**config.mk**
```make
export PLATFORM = ihp-sg13g2
export DESIGN_NAME = dispatch
export DESIGN_NICKNAME = d
export VERILOG_FILES = /design/src/rtl/dispatch_pkg.sv /design/src/rtl/dispatch_fwd.sv /design/src/rtl/dispatch.sv
export SDC_FILE = /design/constraint.sdc
export NUM_CORES = 1
export LEC_CHECK = 0
export ABC_AREA = 1
export BUFFER_PORTS_ARGS = -buffer_cell sg13g2_buf_2
export CAP_MARGIN = 5
export CORE_MARGIN = 24
export CORE_UTILIZATION = 40
export DETAILED_ROUTE_END_ITERATION = 8
export PLACE_DENSITY = 0.65
export REMOVE_ABC_BUFFERS = 1
export SLEW_MARGIN = 20
export SYNTH_ARGS = -nofsm -noshare
export SYNTH_HDL_FRONTEND = slang
export SYNTH_SLANG_ARGS = --single-unit
```
**constraint.sdc**
```tcl
create_clock -name clk -period 3.64 [get_ports clk]
set_input_delay 1.092 -clock clk [delete_from_list [all_inputs] [get_ports clk]]
set_output_delay 1.092 -clock clk [all_outputs]
set_load 0.01 [all_outputs]
```
**src/rtl/dispatch_pkg.sv**
```systemverilog
// dispatch_pkg: shared core encodings and widths for the dual-issue dispatch stage
package dispatch_pkg;
  localparam int ISSUE_W = 2;
  localparam int RF_PORTS = 4;
  localparam int REG_AW = 5;
  localparam int DATA_W = 32;
  typedef enum logic [2:0] {
    ALU_SEL_NOP,
    ALU_SEL_LOGIC,
    ALU_SEL_SHIFT,
    ALU_SEL_ARITH,
    ALU_SEL_MUL,
    ALU_SEL_JUMP,
    ALU_SEL_LOAD_STORE,
    ALU_SEL_CSR
  } alu_sel_e;
  localparam logic [7:0] ALU_OP_NOP   = 8'h00;
  localparam logic [7:0] ALU_OP_AND   = 8'h01;
  localparam logic [7:0] ALU_OP_OR    = 8'h02;
  localparam logic [7:0] ALU_OP_XOR   = 8'h03;
  localparam logic [7:0] ALU_OP_NOR   = 8'h04;
  localparam logic [7:0] ALU_OP_SLL   = 8'h10;
  localparam logic [7:0] ALU_OP_SRL   = 8'h11;
  localparam logic [7:0] ALU_OP_SRA   = 8'h12;
  localparam logic [7:0] ALU_OP_ADD   = 8'h20;
  localparam logic [7:0] ALU_OP_SUB   = 8'h21;
  localparam logic [7:0] ALU_OP_SLT   = 8'h22;
  localparam logic [7:0] ALU_OP_SLTU  = 8'h23;
  localparam logic [7:0] ALU_OP_MUL   = 8'h30;
  localparam logic [7:0] ALU_OP_MULH  = 8'h31;
  localparam logic [7:0] ALU_OP_DIV   = 8'h32;
  localparam logic [7:0] ALU_OP_MOD   = 8'h33;
  localparam logic [7:0] ALU_OP_BEQ   = 8'h40;
  localparam logic [7:0] ALU_OP_BNE   = 8'h41;
  localparam logic [7:0] ALU_OP_JIRL  = 8'h42;
  localparam logic [7:0] ALU_OP_LDW   = 8'h50;
  localparam logic [7:0] ALU_OP_STW   = 8'h51;
  localparam logic [7:0] ALU_OP_CSRRD = 8'h60;
  localparam logic [7:0] ALU_OP_CSRWR = 8'h61;
  localparam logic [7:0] ALU_OP_ERTN  = 8'h62;
  function automatic logic wr_hit(input logic we, input logic [REG_AW-1:0] waddr, input logic [REG_AW-1:0] addr);
    return we && waddr == addr;
  endfunction
endpackage

```
**src/rtl/dispatch_fwd.sv**
```systemverilog
// dispatch_fwd: resolves one source operand through the bypass network and flags load-use
module dispatch_fwd
  import dispatch_pkg::*;
(
  input  logic                en,
  input  logic [REG_AW-1:0]   addr,
  input  logic [1:0]          ex_we,
  input  logic [1:0]          ex_is_load,
  input  logic [9:0]          ex_waddr,
  input  logic [63:0]         ex_wdata,
  input  logic [1:0]          mem_we,
  input  logic [9:0]          mem_waddr,
  input  logic [63:0]         mem_wdata,
  input  logic [DATA_W-1:0]   rf_data,
  output logic [DATA_W-1:0]   data,
  output logic                load_use
);
  logic [1:0] ex_hit;
  logic [1:0] mem_hit;
  // Youngest producer wins: ex slot1, ex slot0, mem slot1, mem slot0, then the regfile
  always_comb begin
    ex_hit = {wr_hit(ex_we[1], ex_waddr[9:5], addr), wr_hit(ex_we[0], ex_waddr[4:0], addr)};
    mem_hit = {wr_hit(mem_we[1], mem_waddr[9:5], addr), wr_hit(mem_we[0], mem_waddr[4:0], addr)};
    data = (!en || addr == '0) ? '0 :
           ex_hit[1]  ? ex_wdata[63:32] :
           ex_hit[0]  ? ex_wdata[31:0] :
           mem_hit[1] ? mem_wdata[63:32] :
           mem_hit[0] ? mem_wdata[31:0] : rf_data;
    load_use = en && addr != '0 && |(ex_hit & ex_is_load);
  end
endmodule

```
**src/rtl/dispatch.sv**
```systemverilog
// dispatch: in-order dual-issue dispatch with hazard checks and operand forwarding
module dispatch
  import dispatch_pkg::*;
(
  input  logic        clk,
  input  logic        rst,
  input  logic        flush,
  input  logic        ex_stall,
  input  logic [1:0]  q_valid,
  input  logic [63:0] q_pc,
  input  logic [63:0] q_inst,
  input  logic [15:0] q_aluop,
  input  logic [5:0]  q_alusel,
  input  logic [63:0] q_imm,
  input  logic [1:0]  q_reg1_en,
  input  logic [1:0]  q_reg2_en,
  input  logic [9:0]  q_reg1_addr,
  input  logic [9:0]  q_reg2_addr,
  input  logic [1:0]  q_reg_we,
  input  logic [9:0]  q_reg_waddr,
  input  logic [1:0]  q_is_privilege,
  output logic [1:0]  dequeue_en,
  output logic [19:0] rf_raddr,
  input  logic [127:0] rf_rdata,
  input  logic [1:0]  ex_we,
  input  logic [1:0]  ex_is_load,
  input  logic [9:0]  ex_waddr,
  input  logic [63:0] ex_wdata,
  input  logic [1:0]  mem_we,
  input  logic [9:0]  mem_waddr,
  input  logic [63:0] mem_wdata,
  output logic [1:0]  issue_valid,
  output logic [63:0] issue_pc,
  output logic [63:0] issue_inst,
  output logic [63:0] issue_imm,
  output logic [63:0] issue_src1,
  output logic [63:0] issue_src2,
  output logic [15:0] issue_aluop,
  output logic [5:0]  issue_alusel,
  output logic [1:0]  issue_reg_we,
  output logic [9:0]  issue_reg_waddr
);
  logic [REG_AW-1:0] rd_addr [RF_PORTS];
  logic              rd_en [RF_PORTS];
  logic [DATA_W-1:0] src [RF_PORTS];
  logic [RF_PORTS-1:0] lu;
  logic raw;
  logic waw;
  logic [ISSUE_W-1:0] dq;
  // Port g serves slot g/2; even ports are source 1, odd ports source 2
  genvar g;
  for (g = 0; g < RF_PORTS; g++) begin : g_fwd
    assign rd_addr[g] = (g % 2) == 1 ? q_reg2_addr[5*(g/2) +: 5] : q_reg1_addr[5*(g/2) +: 5];
    assign rd_en[g] = (g % 2) == 1 ? q_reg2_en[g/2] : q_reg1_en[g/2];
    assign rf_raddr[5*g +: 5] = rd_addr[g];
    dispatch_fwd u_fwd (
      .en        (rd_en[g]),
      .addr      (rd_addr[g]),
      .ex_we     (ex_we),
      .ex_is_load(ex_is_load),
      .ex_waddr  (ex_waddr),
      .ex_wdata  (ex_wdata),
      .mem_we    (mem_we),
      .mem_waddr (mem_waddr),
      .mem_wdata (mem_wdata),
      .rf_data   (rf_rdata[32*g +: 32]),
      .data      (src[g]),
      .load_use  (lu[g])
    );
  end
  // Issue decision: slot1 rides along only when slot0 goes and the pair is independent
  always_comb begin
    raw = q_reg_we[0] && q_reg_waddr[4:0] != '0 &&
          ((q_reg1_en[1] && q_reg1_addr[9:5] == q_reg_waddr[4:0]) ||
           (q_reg2_en[1] && q_reg2_addr[9:5] == q_reg_waddr[4:0]));
    waw = &q_reg_we && q_reg_waddr[4:0] != '0 && q_reg_waddr[4:0] == q_reg_waddr[9:5];
    dq[0] = !rst && q_valid[0] && !ex_stall && !flush && !(lu[0] || lu[1]);
    dq[1] = dq[0] && q_valid[1] && !(lu[2] || lu[3]) && !raw && !waw && !(|q_is_privilege);
    dequeue_en = dq;
  end
  // Issue registers: reset clears, flush kills, stall holds, otherwise capture the head pair
  always_ff @(posedge clk) begin
    if (rst) begin
      issue_valid     <= '0;
      issue_pc        <= '0;
      issue_inst      <= '0;
      issue_imm       <= '0;
      issue_src1      <= '0;
      issue_src2      <= '0;
      issue_aluop     <= '0;
      issue_alusel    <= '0;
      issue_reg_we    <= '0;
      issue_reg_waddr <= '0;
    end else if (flush) begin
      issue_valid <= '0;
    end else if (!ex_stall) begin
      issue_valid     <= dq;
      issue_pc        <= q_pc;
      issue_inst      <= q_inst;
      issue_imm       <= q_imm;
      issue_src1      <= {src[2], src[0]};
      issue_src2      <= {src[3], src[1]};
      issue_aluop     <= q_aluop;
      issue_alusel    <= q_alusel;
      issue_reg_we    <= q_reg_we & dq;
      issue_reg_waddr <= q_reg_waddr;
    end
  end
endmodule

```
==> tab_implementation.tex, run 1 <==
\begin{tabular}{lr}
\hline
Metric & Value \\
\hline
\multicolumn{2}{l}{\textbf{Floorplan}} \\
Placement row count & 88 \\
Starting Density & 40.80\% \\
Number of well taps & 0 \\
Core footprint & approximately 0.11 sq mm \\
Die boundary height & 386.9 microns \\
Top-Level Pins & between 900 and 1000 \\
Die area & 0.1497 sq mm \\
Die outline width & between 300 and 400 microns \\
\multicolumn{2}{l}{\textbf{Detailed routing}} \\
Per-cell via count in the routed design & 5.621 \\
Routed Antenna Nets & 0 \\
Metal2 routed wirelength after detailed routing & 77190 microns \\
Detailed Route Iter0 Violations & 1987 \\
Wire length on Metal3 & 85400 microns \\
Vias & 26560 \\
Routed WL & approximately 170000 microns \\
Length of routed Metal4 wiring & 6567 microns \\
Residual DRC count & 0 \\
Highest routing layer actually used & Metal5 \\
First-pass detailed-route iteration total & 5 \\
Routed wirelength normalized by instance count & 35.89 microns \\
\multicolumn{2}{l}{\textbf{Logic synthesis}} \\
YS warnings & 1 \\
Xor and xnor fraction of the mapped netlist area & 1.549\% \\
Combinational family with the most area after synthesis & simple AND/OR/NAND/NOR gates \\
Largest cells by area after synthesis & dfrbpq\_1, nor2\_1, nand2\_2 \\
Post-synthesis sequential area ratio & a little under two fifths \\
Synthesized-area fraction occupied by ao, oa, aoi and oai cells & 9.382\% \\
Share of synthesized area spent on multiplexers & 0\% \\
Synthesized area divided by synthesized cell count & 13.76 sq um \\
Synthesized-area fraction occupied by and/or/nand/nor cells & 38.68\% \\
Gate count of the mapped netlist & 3337 \\
Number of distinct standard cells referenced by the synthesized netlist & 32 \\
Count of state elements after synthesis & 356 \\
Top cell type's share of synthesized area & 37.97\% \\
Dominant cell type by area after synthesis & dfrbpq\_1 \\
Area of the mapped netlist & around 0.046 sq mm \\
\multicolumn{2}{l}{\textbf{CTS}} \\
Clock-pin slew on the worst setup and hold paths & 0.02 ns \\
Clock latency of the later-clocked register in the worst-skew pair & 0.29 ns \\
Post\_cts resized & 0 \\
Number of clock buffers inserted by TritonCTS & 54 \\
CTS root buf & buf\_16 \\
Number of levels in the clock H-tree & 3 \\
Hold bufs inserted after CTS & 0 \\
Clock sink count & 356 \\
Setup Buffers After CTS & 0 \\
Number of buffers on the longest clock path & 3 \\
TritonCTS clock tree & built \\
\multicolumn{2}{l}{\textbf{Cells and area}} \\
Finished Core Util & 51.07\% \\
Post-route standard cell area excluding fillers & 0.05749 sq mm \\
Final antenna diode count & 0 \\
Fill cell instance count of the final layout & 6934 \\
Layout area overhead & 25.17\% \\
Share of layout cells above drive strength 1 & 33.16\% \\
Number of nets in the final layout & 5263 \\
\multicolumn{2}{l}{\textbf{Min path}} \\
Worst hold path type & flop to flop \\
Startpoint of the lowest-slack hold path & issue\_reg\_we[0] \\
Worst hold stages & 2 \\
Sink of the worst hold path & issue\_reg\_we[0] \\
\multicolumn{2}{l}{\textbf{Worst setup path}} \\
Cell Chain, Critical Path & buf\_2 -> xnor2\_1 -> nand2\_1 -> nor2\_1 -> nand3\_1 -> nand2\_1 -> nand2\_1 -> nand2\_1 -> nor2\_1 -> nand2\_2 -> inv\_1 -> buf\_2 \\
Setup crit end kind & primary output \\
Data arrival time of the critical path & 2.04 ns \\
CP max FO & 8 \\
Startpoint kind of the worst setup timing path & primary input \\
CP Class & primary input to primary output \\
Number of cells traversed by the worst register-to-register path & 2 \\
Terminus of the critical flop-to-flop path & issue\_src1[10] \\
Worst flop-to-flop path startpoint & issue\_src1[10] \\
Worst reg2reg setup slack & about 3.1 ns \\
Peak per-stage delay on the critical path & 0.16 ns \\
Most frequent CP cell & nand2\_1 \\
Required time of the critical path & 2.55 ns \\
Slowest library cell on the worst path & nor2\_1 \\
\multicolumn{2}{l}{\textbf{GRT}} \\
Grt ovf & 0 \\
Number of global-route vias before repair & around 27000 \\
Overall track demand over capacity in global routing & approximately 14\% \\
Global-route wire length before repair & 230400 microns \\
Number of antenna violations at the first check in global routing & 3 \\
Pin count of the biggest net entering global routing & 9 \\
\multicolumn{2}{l}{\textbf{Timing}} \\
Max-Slew Margin vs Limit & 78.07\% \\
Worst Clk Skew & 0 ns \\
Pins over their fanout limit & 0 \\
Count of final max-slew check failures & 0 \\
Final critical delay including setup and external delays & 3.137 ns \\
Pin slew with the least headroom to its limit & 0.5499 ns \\
Share of the cycle needed by the critical path after routing & 86.18\% \\
Minimum setup slack in the final design & 0.5032 ns \\
Number of failing setup endpoints in the final timing report & 0 \\
Hold slack final & 0.3021 ns \\
Unrepaired setup endpoints after global routing & no \\
Final hold violations & 0 \\
FMAX & around 0.32 GHz \\
\multicolumn{2}{l}{\textbf{Place}} \\
Cell area reported after detailed placement & between 0.05 and 0.06 sq mm \\
Gp weighted congestion & 0.6801 \\
DP HPWL & 144200 microns \\
Count of input and output buffers & 917 \\
Worst setup slack after placement & between 0.5 and 0.6 ns \\
\multicolumn{2}{l}{\textbf{Run}} \\
MaxCap Viol Count & 0 \\
\multicolumn{2}{l}{\textbf{Power and ir drop}} \\
Power density over the cells & between 150 and 200 mW/mm\^{}2 \\
Max IR drop VDD & 7.349 mV \\
Leakage & 3720 nW \\
\multicolumn{2}{l}{\textbf{Run status}} \\
Outcome & finished, final reports clean \\
\hline
\end{tabular}
[worst max path at each step]
stage / startpoint / to / slack [ns]
4_1_cts: q_reg2_addr[7] / dequeue_en[1] / 0.51
5_1_grt: q_reg2_addr[7] / dequeue_en[1] / 0.42
3_5_place_dp: q_reg2_addr[7] / dequeue_en[1] / 0.51
2_1_floorplan: ex_stall / dequeue_en[1] / -7.70
3_3_place_gp: q_reg2_addr[7] / dequeue_en[1] / 0.49
6_report: q_reg2_addr[7] / dequeue_en[1] / 0.50
[state kept, by name (all words and copies together) (netlist names)]
| register | cells |
|---|---|
| issue_aluop | 16 |
| issue_valid | 2 |
| issue_reg_we | 2 |
| issue_inst | 64 |
| issue_src2 | 64 |
| issue_pc | 64 |
| issue_alusel | 6 |
| issue_imm | 64 |
| issue_src1 | 64 |
| issue_reg_waddr | 10 |
[per-stage QoR]
| step | setup TNS, ns | power, mW | std cells |
|---|---|---|---|
| 2_1_floorplan | -2248.76 | 6.364 | 3366 |
| 3_3_place_gp | 0 | 7.080 | 4666 |
| 3_5_place_dp | 0 | 7.095 | 4667 |
| 4_1_cts | 0 | 10.64 | 4725 |
| 5_1_grt | 0 | 10.96 | 4725 |
| 6_report | 0 | 10.67 | 4725 |
[power by group]
| group | internal, mW | switching, mW |
|---|---|---|
| Sequential | 5.54 | 0.0706 |
| Clock | 2.28 | 1.30 |
| Combinational | 0.555 | 0.918 |
[metal layers]
| layer | up-vias | global-route usage [%] |
|---|---|---|
| Metal1 | 13390 | - |
| Metal2 | 12280 | 30.71 |
| Metal3 | 858 | 25.57 |
| Metal4 | 32 | 0.4362 |
| Metal5 | - | 0.04337 |
[cell families after synthesis]
family | count (synthesis)
compound gates | 389
xor+xnor | 49
buf+inv | 462
flops | 356
other cells | 1
simple gates | 2080
[synthesized netlist by cell type]
cell type / count
inv_8: 7
buf_4: 73
nand4_1: 1
nand3_1: 282
nor2_1: 796
buf_8: 71
buf_2: 71
nand2_1: 331
buf_1: 95
inv_1: 109
or2_1: 1
a22oi_1: 65
nor2_2: 8
xnor2_1: 26
nor3_1: 227
o21ai_1: 52
nand3b_1: 2
inv_4: 10
and2_1: 2
a21oi_2: 122
xor2_1: 23
nor4_1: 5
tiehi: 1
dfrbpq_1: 356
a21oi_1: 150
nand2_2: 381
buf_16: 16
inv_2: 10
nor3_2: 6
nor2b_2: 2
nand2b_2: 30
nand2b_1: 6
[layout by cell type (no fill, tap or decap), drive strengths merged]
cell type,synthesis,routed
xor2,23,23
nand2b,36,36
nand3b,2,2
inv,136,137
buf,326,1358
nor2b,2,2
xnor2,26,26
tiehi,1,356
a21oi,272,272
nand4,1,1
and2,2,2
or2,1,1
o21ai,52,52
nand2,712,712
nor2,804,804
a22oi,65,65
nor4,5,5
nor3,233,233
nand3,282,282
dfrbpq,356,356
[worst max-delay path: cells and delay by family]
kind	cells	cell delay, ns
and+or+nand+nor	8	0.60
xor gates and xnor gates	1	0.12
buffers and inverters	3	0.24
[cell type report]
class | instances | area [sq um] | share of cell area [%]
Timing Repair Buffer | 1301 | 11180 | 19.45
Inverter | 136 | 901.8 | 1.569
Clock inverter | 1 | 10.89 | 0.01894
Clock buffer | 57 | 2586 | 4.497
Tie cell | 356 | 2584 | 4.494
Multi-Input combinational cell | 2518 | 22790 | 39.63
Sequential cell | 356 | 17440 | 30.34
No activity file was read; power rests on OpenSTA's default activity.
==> run 2, diff against run 1 <==
- REMOVE_ABC_BUFFERS: 1 -> not set
==> run 2 against run 1 <==
  * Die area is the same
  * Cell area is essentially flat
  * Largest power group unchanged
  * Largest cell class unchanged
  * Critical path type unchanged
  * Critical endpoint unchanged
  * Critical path depth shrank 4
  * Clock-buffer cell count is the same
==> tab_implementation.tex, run 2 (same netlist as run 1, synthesis figures left out) <==
\begin{tabular}{lr}
\hline
Metric & Value \\
\hline
\multicolumn{2}{l}{\textbf{Run status}} \\
Outcome & finished, final reports clean \\
\multicolumn{2}{l}{\textbf{Worst setup path}} \\
Startpoint kind of the worst setup timing path & primary input \\
Terminus of the critical flop-to-flop path & issue\_pc[58] \\
Worst reg2reg setup slack & 3.11 ns (+0.02 ns) \\
Data arrival time of the critical path & 2.10 ns (+0.06 ns) \\
Worst flop-to-flop path startpoint & issue\_pc[58] \\
Number of cells traversed by the worst register-to-register path & 2 (unchanged) \\
Required time of the critical path & 2.55 ns (about the same) \\
CP Class & primary input to primary output \\
Setup crit end kind & primary output \\
CP max FO & 5 (-3) \\
\multicolumn{2}{l}{\textbf{Timing}} \\
Final hold violations & 0 (unchanged) \\
Count of final max-slew check failures & 0 (unchanged) \\
Number of failing setup endpoints in the final timing report & 0 (unchanged) \\
Share of the cycle needed by the critical path after routing & 87.62\% (+1.4 points) \\
Final critical delay including setup and external delays & 3.190 ns (+0.05268 ns) \\
FMAX & 0.3135 GHz (-1.7\%) \\
Total Neg Setup Slack & 0 ns (unchanged) \\
Max-Slew Margin vs Limit & 77.24\% (-0.82 points) \\
Unrepaired setup endpoints after global routing & no \\
Pins over their fanout limit & 0 (unchanged) \\
Pin slew with the least headroom to its limit & 0.5706 ns (+0.02068 ns) \\
Worst Clk Skew & 0 ns (unchanged) \\
\multicolumn{2}{l}{\textbf{CTS}} \\
Hold bufs inserted after CTS & 0 (unchanged) \\
Clock sink count & 356 (unchanged) \\
Post\_cts resized & 0 (unchanged) \\
CTS root buf & buf\_16 \\
Number of clock buffers inserted by TritonCTS & 54 (unchanged) \\
Setup Buffers After CTS & 0 (unchanged) \\
Clock-pin slew on the worst setup and hold paths & 0.02 ns (about the same) \\
Clock latency of the later-clocked register in the worst-skew pair & 0.28 ns (about the same) \\
Number of levels in the clock H-tree & 3 (unchanged) \\
TritonCTS clock tree & built \\
Number of buffers on the longest clock path & 3 (unchanged) \\
\multicolumn{2}{l}{\textbf{Place}} \\
Gp weighted congestion & 0.6789 (-0.18\%) \\
DP HPWL & 142400 microns (-1.3\%) \\
Count of input and output buffers & 917 (unchanged) \\
\multicolumn{2}{l}{\textbf{Floorplan}} \\
Starting Density & 40.80\% (unchanged) \\
Core footprint & 0.1126 sq mm (unchanged) \\
Die boundary height & 386.9 microns (unchanged) \\
Placement row count & 88 (unchanged) \\
Number of well taps & 0 (unchanged) \\
Die outline width & 386.9 microns (unchanged) \\
Top-Level Pins & 918 (unchanged) \\
Die area & 0.1497 sq mm (unchanged) \\
\multicolumn{2}{l}{\textbf{Detailed routing}} \\
Length of routed Metal4 wiring & 7911 microns (+20\%) \\
Routed Antenna Nets & 0 (unchanged) \\
Routed wirelength normalized by instance count & 35.14 microns (-2.1\%) \\
Metal2 routed wirelength after detailed routing & 76320 microns (-1.1\%) \\
Residual DRC count & 0 (unchanged) \\
Vias & 26660 (+0.38\%) \\
Detailed Route Iter0 Violations & 1862 (-6.3\%) \\
Routed WL & 165700 microns (-2.3\%) \\
First-pass detailed-route iteration total & 5 (unchanged) \\
Per-cell via count in the routed design & 5.652 (+0.55\%) \\
Wire length on Metal3 & 80910 microns (-5.3\%) \\
\multicolumn{2}{l}{\textbf{Min path}} \\
Worst hold path type & flop to flop \\
Worst hold stages & 2 (unchanged) \\
Startpoint of the lowest-slack hold path & issue\_src1[63] \\
Sink of the worst hold path & issue\_src1[63] \\
\multicolumn{2}{l}{\textbf{Run}} \\
MaxCap Viol Count & 0 (unchanged) \\
\multicolumn{2}{l}{\textbf{GRT}} \\
Number of antenna violations at the first check in global routing & 1 (-2) \\
Global-route wire length before repair & 225200 microns (-2.3\%) \\
Overall track demand over capacity in global routing & 13.71\% (-0.39 points) \\
Number of global-route vias before repair & 26470 (-0.79\%) \\
Grt ovf & 0 (unchanged) \\
Pin count of the biggest net entering global routing & 9 (unchanged) \\
\multicolumn{2}{l}{\textbf{Cells and area}} \\
Top library cells by usage in the layout, fill and taps aside & buf\_2, nor2\_1, nand2\_2 \\
Share of layout cells above drive strength 1 & 33.27\% (+0.11 points) \\
Commonest non-fill, non-tap cell in the layout & buf\_2 \\
Layout area overhead & 25.06\% (about the same) \\
Number of nets in the final layout & 5254 (-0.17\%) \\
Fill cell instance count of the final layout & 6885 (-0.71\%) \\
Multi-input gate area & 0.02279 sq mm (unchanged) \\
Combined flip-flop and latch cell area & 0.01744 sq mm (unchanged) \\
\multicolumn{2}{l}{\textbf{Power and ir drop}} \\
Total power draw & 10.62 mW (-0.47\%) \\
Max IR drop VDD & 5.623 mV (-23\%) \\
Leakage & 3729 nW (+0.23\%) \\
Power density over the cells & 184.9 mW/mm\^{}2 (-0.38\%) \\
\hline
\end{tabular}
run 2: report_power, final:
part / total, mW / internal, mW / switching, mW
sequential: 5.62 / 5.54 / 0.0738
clock: 3.54 / 2.28 / 1.26
combinational: 1.46 / 0.554 / 0.906
total: 10.6 / 8.38 / 2.24
run 2: through the flow:
stage / worst slack (ns) / instances / cell area [sq um] / hold slack, ns / utilization (%)
6_report: 0.4505 / 4717 / 57440 / 0.3041 / 51.03
5_1_grt: 0.3321 / 4716 / 57430 / 0.3185 / 51.02
4_1_cts: 0.4398 / 4716 / 57430 / 0.2987 / 51.02
3_5_place_dp: 0.4397 / 4658 / 54840 / 0.2902 / 48.72
3_3_place_gp: 0.4253 / 4658 / 54840 / 0.2948 / 48.72
2_1_floorplan: 0.6986 / 3692 / 48500 / 0.2959 / -
run 2: worst max path at each step:
| stage | slack, ns | start | end |
|---|---|---|---|
| after detailed placement | 0.44 | q_reg1_addr[1] | dequeue_en[1] |
| final | 0.45 | q_reg1_addr[3] | dequeue_en[1] |
| after global placement | 0.43 | q_reg1_addr[3] | dequeue_en[1] |
| after floorplan | 0.70 | ex_waddr[9] | dequeue_en[1] |
| after CTS | 0.44 | q_reg1_addr[1] | dequeue_en[1] |
| after global routing | 0.33 | q_reg1_addr[1] | dequeue_en[1] |
run 2: cell type report:
class	count	share of cell area, %
multi-input combinational	2518	39.67
sequential	356	30.36
timing repair buffer	1292	19.37
clock buffer	57	4.501
tie	356	4.498
inverter	136	1.570
clock inverter	1	0.01895
antenna	1	0.009477
run 2: worst max-delay path: stages:
cell	delay [ns]
buf_2	0.14
nor4_1	0.20
a21oi_1	0.18
nand2_1	0.08
nor2b_2	0.18
nand2_2	0.09
inv_1	0.04
buf_2	0.08
run 2: layer usage:
metal | vias up | share of wire [%] | GRT usage [%]
Metal3 | 937 | 49 | 24.01
Metal1 | 13360 | - | -
Metal2 | 12340 | 46 | 30.80
Metal4 | 26 | 4.8 | 0.4559
Metal5 | - | 0.35 | 0.1301
==> run 3, diff against run 2 <==
--- a/config.mk
+++ b/config.mk
@@ -12,7 +12,8 @@
 export CORE_UTILIZATION = 40
 export DETAILED_ROUTE_END_ITERATION = 8
-export PLACE_DENSITY = 0.65
+export PLACE_DENSITY = 0.66
 export SLEW_MARGIN = 20
 export SYNTH_ARGS = -nofsm -noshare
 export SYNTH_HDL_FRONTEND = slang
+export SYNTH_HIERARCHICAL = 1
 export SYNTH_SLANG_ARGS = --single-unit
==> constraint.sdc (replaced) <==
create_clock -name clk -period 4.1 [get_ports clk]
set_input_delay 1.23 -clock clk [delete_from_list [all_inputs] [get_ports clk]]
set_output_delay 1.23 -clock clk [all_outputs]
set_load 0.005 [all_outputs]
==> run 3 against run 2 <==
  * Highest routed layer unchanged
  * Critical path type unchanged
  * Sequential power is 10% lower
  * Total power is 11% lower
  * Largest cell class unchanged
  * Cell area down 4.9%
==> tab_implementation.tex, run 3 <==
\begin{tabular}{lr}
\hline
Metric & Value \\
\hline
\multicolumn{2}{l}{\textbf{Floorplan}} \\
Placement row count & 84 (-4.5\%) \\
Starting Density & 40.65\% (-0.15 points) \\
Top-Level Pins & 918 (unchanged) \\
Core footprint & 0.1023 sq mm (-9.1\%) \\
Die outline width & 370.4 microns (-4.3\%) \\
Die boundary height & 370.4 microns (-4.3\%) \\
Number of well taps & 0 (unchanged) \\
Die area & 0.1372 sq mm (-8.3\%) \\
\multicolumn{2}{l}{\textbf{Timing}} \\
Total Neg Setup Slack & 0 ns (unchanged) \\
Worst Clk Skew & 0 ns (unchanged) \\
Unrepaired setup endpoints after global routing & no \\
Final hold violations & 0 (unchanged) \\
Number of failing setup endpoints in the final timing report & 0 (unchanged) \\
Pins over their fanout limit & 0 (unchanged) \\
Count of final max-slew check failures & 0 (unchanged) \\
Max-Slew Margin vs Limit & 82.62\% (+5.4 points) \\
Pin slew with the least headroom to its limit & 0.4358 ns (-0.1348 ns) \\
Final critical delay including setup and external delays & 3.783 ns \\
FMAX & 0.2644 GHz \\
Share of the cycle needed by the critical path after routing & 92.26\% \\
\multicolumn{2}{l}{\textbf{Power and ir drop}} \\
Combinational group share of total power & 13.1\% (-0.7 points) \\
Switching pwr & 1.948 mW (-13\%) \\
Leakage & 3225 nW (-14\%) \\
Total power draw & 9.405 mW (-11\%) \\
Switching power as a share of total power & 20.71\% (-0.38 points) \\
Max IR drop VDD & 4.088 mV (-27\%) \\
Part of the power in registers & 53.7\% (+0.8 points) \\
Fraction of power consumed by the clock network & 33.3\% (about the same) \\
Power density over the cells & 172.2 mW/mm\^{}2 (-6.9\%) \\
Internal power & 7.454 mW (-11\%) \\
\multicolumn{2}{l}{\textbf{Logic synthesis}} \\
Most numerous cell in the Yosys netlist & a21oi\_1 \\
Area of the mapped netlist & 0.04157 sq mm (-9.5\%) \\
Synthesized area divided by synthesized cell count & 13.06 sq um (-5.1\%) \\
Commonest register cell after synthesis & dfrbpq\_1 \\
Post-synthesis sequential area ratio & 41.95\% (+4.0 points) \\
Count of state elements after synthesis & 356 (unchanged) \\
Number of distinct standard cells referenced by the synthesized netlist & 32 (unchanged) \\
YS warnings & 7 (+6) \\
Largest cells by area after synthesis & dfrbpq\_1, a21oi\_1, o21ai\_1 \\
Dominant cell type by area after synthesis & dfrbpq\_1 \\
Commonest cells post-synth & a21oi\_1, inv\_1, o21ai\_1 \\
Gate count of the mapped netlist & 3182 (-4.6\%) \\
Top cell type's share of synthesized area & 41.95\% (+4.0 points) \\
\multicolumn{2}{l}{\textbf{CTS}} \\
Number of levels in the clock H-tree & 3 (unchanged) \\
TritonCTS clock tree & built \\
Clock sink count & 356 (unchanged) \\
Setup Buffers After CTS & 0 (unchanged) \\
Clock-pin slew on the worst setup and hold paths & 0.03 ns (about the same) \\
Post\_cts resized & 0 (unchanged) \\
Clock latency of the later-clocked register in the worst-skew pair & 0.28 ns (about the same) \\
Number of buffers on the longest clock path & 3 (unchanged) \\
Number of clock buffers inserted by TritonCTS & 54 (unchanged) \\
Hold bufs inserted after CTS & 0 (unchanged) \\
CTS root buf & buf\_16 \\
\multicolumn{2}{l}{\textbf{Cells and area}} \\
Post-route standard cell area excluding fillers & 0.05462 sq mm (-4.9\%) \\
Commonest non-fill, non-tap cell in the layout & buf\_2 \\
Top library cells by usage in the layout, fill and taps aside & buf\_2, a21oi\_1, inv\_1 \\
Final antenna diode count & 0 (-1) \\
Share of layout cells above drive strength 1 & 22.13\% (-11 points) \\
Number of nets in the final layout & 5156 (-1.9\%) \\
Fill cell instance count of the final layout & 6235 (-9.4\%) \\
Layout area overhead & 31.40\% \\
\multicolumn{2}{l}{\textbf{Detailed routing}} \\
Residual DRC count & 0 (unchanged) \\
Vias & 27130 (+1.7\%) \\
Per-cell via count in the routed design & 5.874 (+3.9\%) \\
Routed WL & 161300 microns (-2.7\%) \\
Routed Antenna Nets & 0 (unchanged) \\
Routed wirelength normalized by instance count & 34.94 microns (-0.57\%) \\
First-pass detailed-route iteration total & 5 (unchanged) \\
Detailed Route Iter0 Violations & 2139 (+15\%) \\
\multicolumn{2}{l}{\textbf{Worst setup path}} \\
Slowest library cell on the worst path & nand2b\_2 \\
Startpoint kind of the worst setup timing path & primary input \\
Critical path buffers and inverters & 5 (+2) \\
Data arrival time of the critical path & 2.55 ns (+0.45 ns) \\
Required time of the critical path & 2.87 ns (+0.32 ns) \\
Peak per-stage delay on the critical path & 0.15 ns (-0.05 ns) \\
Cell Chain, Critical Path & buf\_2 -> inv\_1 -> nand2\_1 -> nand4\_1 -> nor2\_1 -> nand2\_1 -> inv\_2 -> a22oi\_1 -> nor2b\_1 -> nor2\_1 -> nand3\_1 -> nand2b\_2 -> nor4\_2 -> nand2\_2 -> inv\_1 -> buf\_2 \\
CP max FO & 8 (+3) \\
CP Class & primary input to primary output \\
Depth of the critical timing path with buffers and inverters included & 16 (+8) \\
Cell family with the largest share of critical-path delay & simple AND/OR/NAND/NOR gates \\
Number of cells traversed by the worst register-to-register path & 2 (unchanged) \\
Setup crit end kind & primary output \\
\multicolumn{2}{l}{\textbf{GRT}} \\
Grt ovf & 0 (unchanged) \\
GRT Metal4 Usage & 0.2854\% (-0.17 points) \\
Global-route wire length before repair & 220000 microns (-2.3\%) \\
Pin count of the biggest net entering global routing & 9 (unchanged) \\
Number of global-route vias before repair & 25990 (-1.8\%) \\
Number of antenna violations at the first check in global routing & 0 (-1) \\
Metal3 track utilization from global routing & 24.28\% (+0.26 points) \\
Overall track demand over capacity in global routing & 14.62\% (+0.91 points) \\
Most congested layer reported by global routing & Metal2 \\
GR Metal2 Demand/Resource & 34.91\% (+4.1 points) \\
\multicolumn{2}{l}{\textbf{Run}} \\
MaxCap Viol Count & 0 (unchanged) \\
\multicolumn{2}{l}{\textbf{Min path}} \\
Worst hold path type & flop to flop \\
Worst hold stages & 2 (unchanged) \\
\multicolumn{2}{l}{\textbf{Place}} \\
Count of input and output buffers & 917 (unchanged) \\
Gp weighted congestion & 0.6883 (+1.4\%) \\
DP HPWL & 138600 microns (-2.6\%) \\
Cell area reported after detailed placement & 0.05203 sq mm (-5.1\%) \\
\multicolumn{2}{l}{\textbf{Run status}} \\
Outcome & finished, final reports clean \\
\hline
\end{tabular}
==> run 3: final timing paths <==
check / from / end / slack (ns)
setup reg to reg: issue_src2[62] / issue_src2[62] / 3.57
hold reg to reg: issue_reg_we[1] / issue_reg_we[1] / 0.32
hold / removal: issue_reg_we[1] / issue_reg_we[1] / 0.32
setup / recovery: q_reg2_addr[3] / dequeue_en[1] / 0.32
==> run 3: per-stage QoR <==
step / hold WS, ns / cells / worst slack (ns) / util (%)
floorplan: 0.2836 / 3537 / 0.6195 / -
global placement: 0.3061 / 4560 / 0.3479 / 50.87
detailed placement: 0.3086 / 4560 / 0.3324 / 50.87
CTS: 0.3234 / 4618 / 0.3281 / 53.41
global route: 0.3444 / 4618 / 0.1674 / 53.41
finish: 0.3211 / 4618 / 0.3175 / 53.41
==> run 3: power by group through the flow <==
| stage | logic, mW | registers [mW] | clock network (mW) |
|---|---|---|---|
| floorplan | 0.582 | 5.06 | 0 |
| global route | 1.34 | 5.06 | 3.27 |
| CTS | 1.21 | 5.05 | 3.14 |
| global placement | 1.19 | 5.08 | 0 |
| finish | 1.23 | 5.05 | 3.13 |
| detailed placement | 1.20 | 5.08 | 0 |
==> run 3: metal layers <==
layer / part of all wire (%) / wire, microns / vias to the layer above
Metal1: - / - / 13250
Metal4: 5.5 / 8836 / 30
Metal3: 46 / 73950 / 1180
Metal5: 0.18 / 284 / -
Metal2: 49 / 78260 / 12670
==> run 3: logic make-up after synthesis <==
group / after synthesis / synth area share (%)
compound gates: 1242 / 27.15
buf+inv: 794 / 14.64
simple gates: 755 / 15.05
flops: 356 / 41.95
xor+xnor: 34 / 1.187
other cells: 1 / 0.01746
==> run 3: final cells by class <==
type / instances / area [sq um] / area share (%)
tie: 356 / 2584 / 4.730
sequential: 356 / 17440 / 31.93
timing repair buffer: 1292 / 11050 / 20.24
inverter: 525 / 2912 / 5.331
clock inverter: 1 / 10.89 / 0.01993
multi-input combinational: 2031 / 18040 / 33.02
clock buffer: 57 / 2586 / 4.733
==> run 3: worst min-delay path: stages, from the launching register on <==
cell      delay, ns
dfrbpq_1       0.18
nand2_1        0.05
a21oi_2        0.05
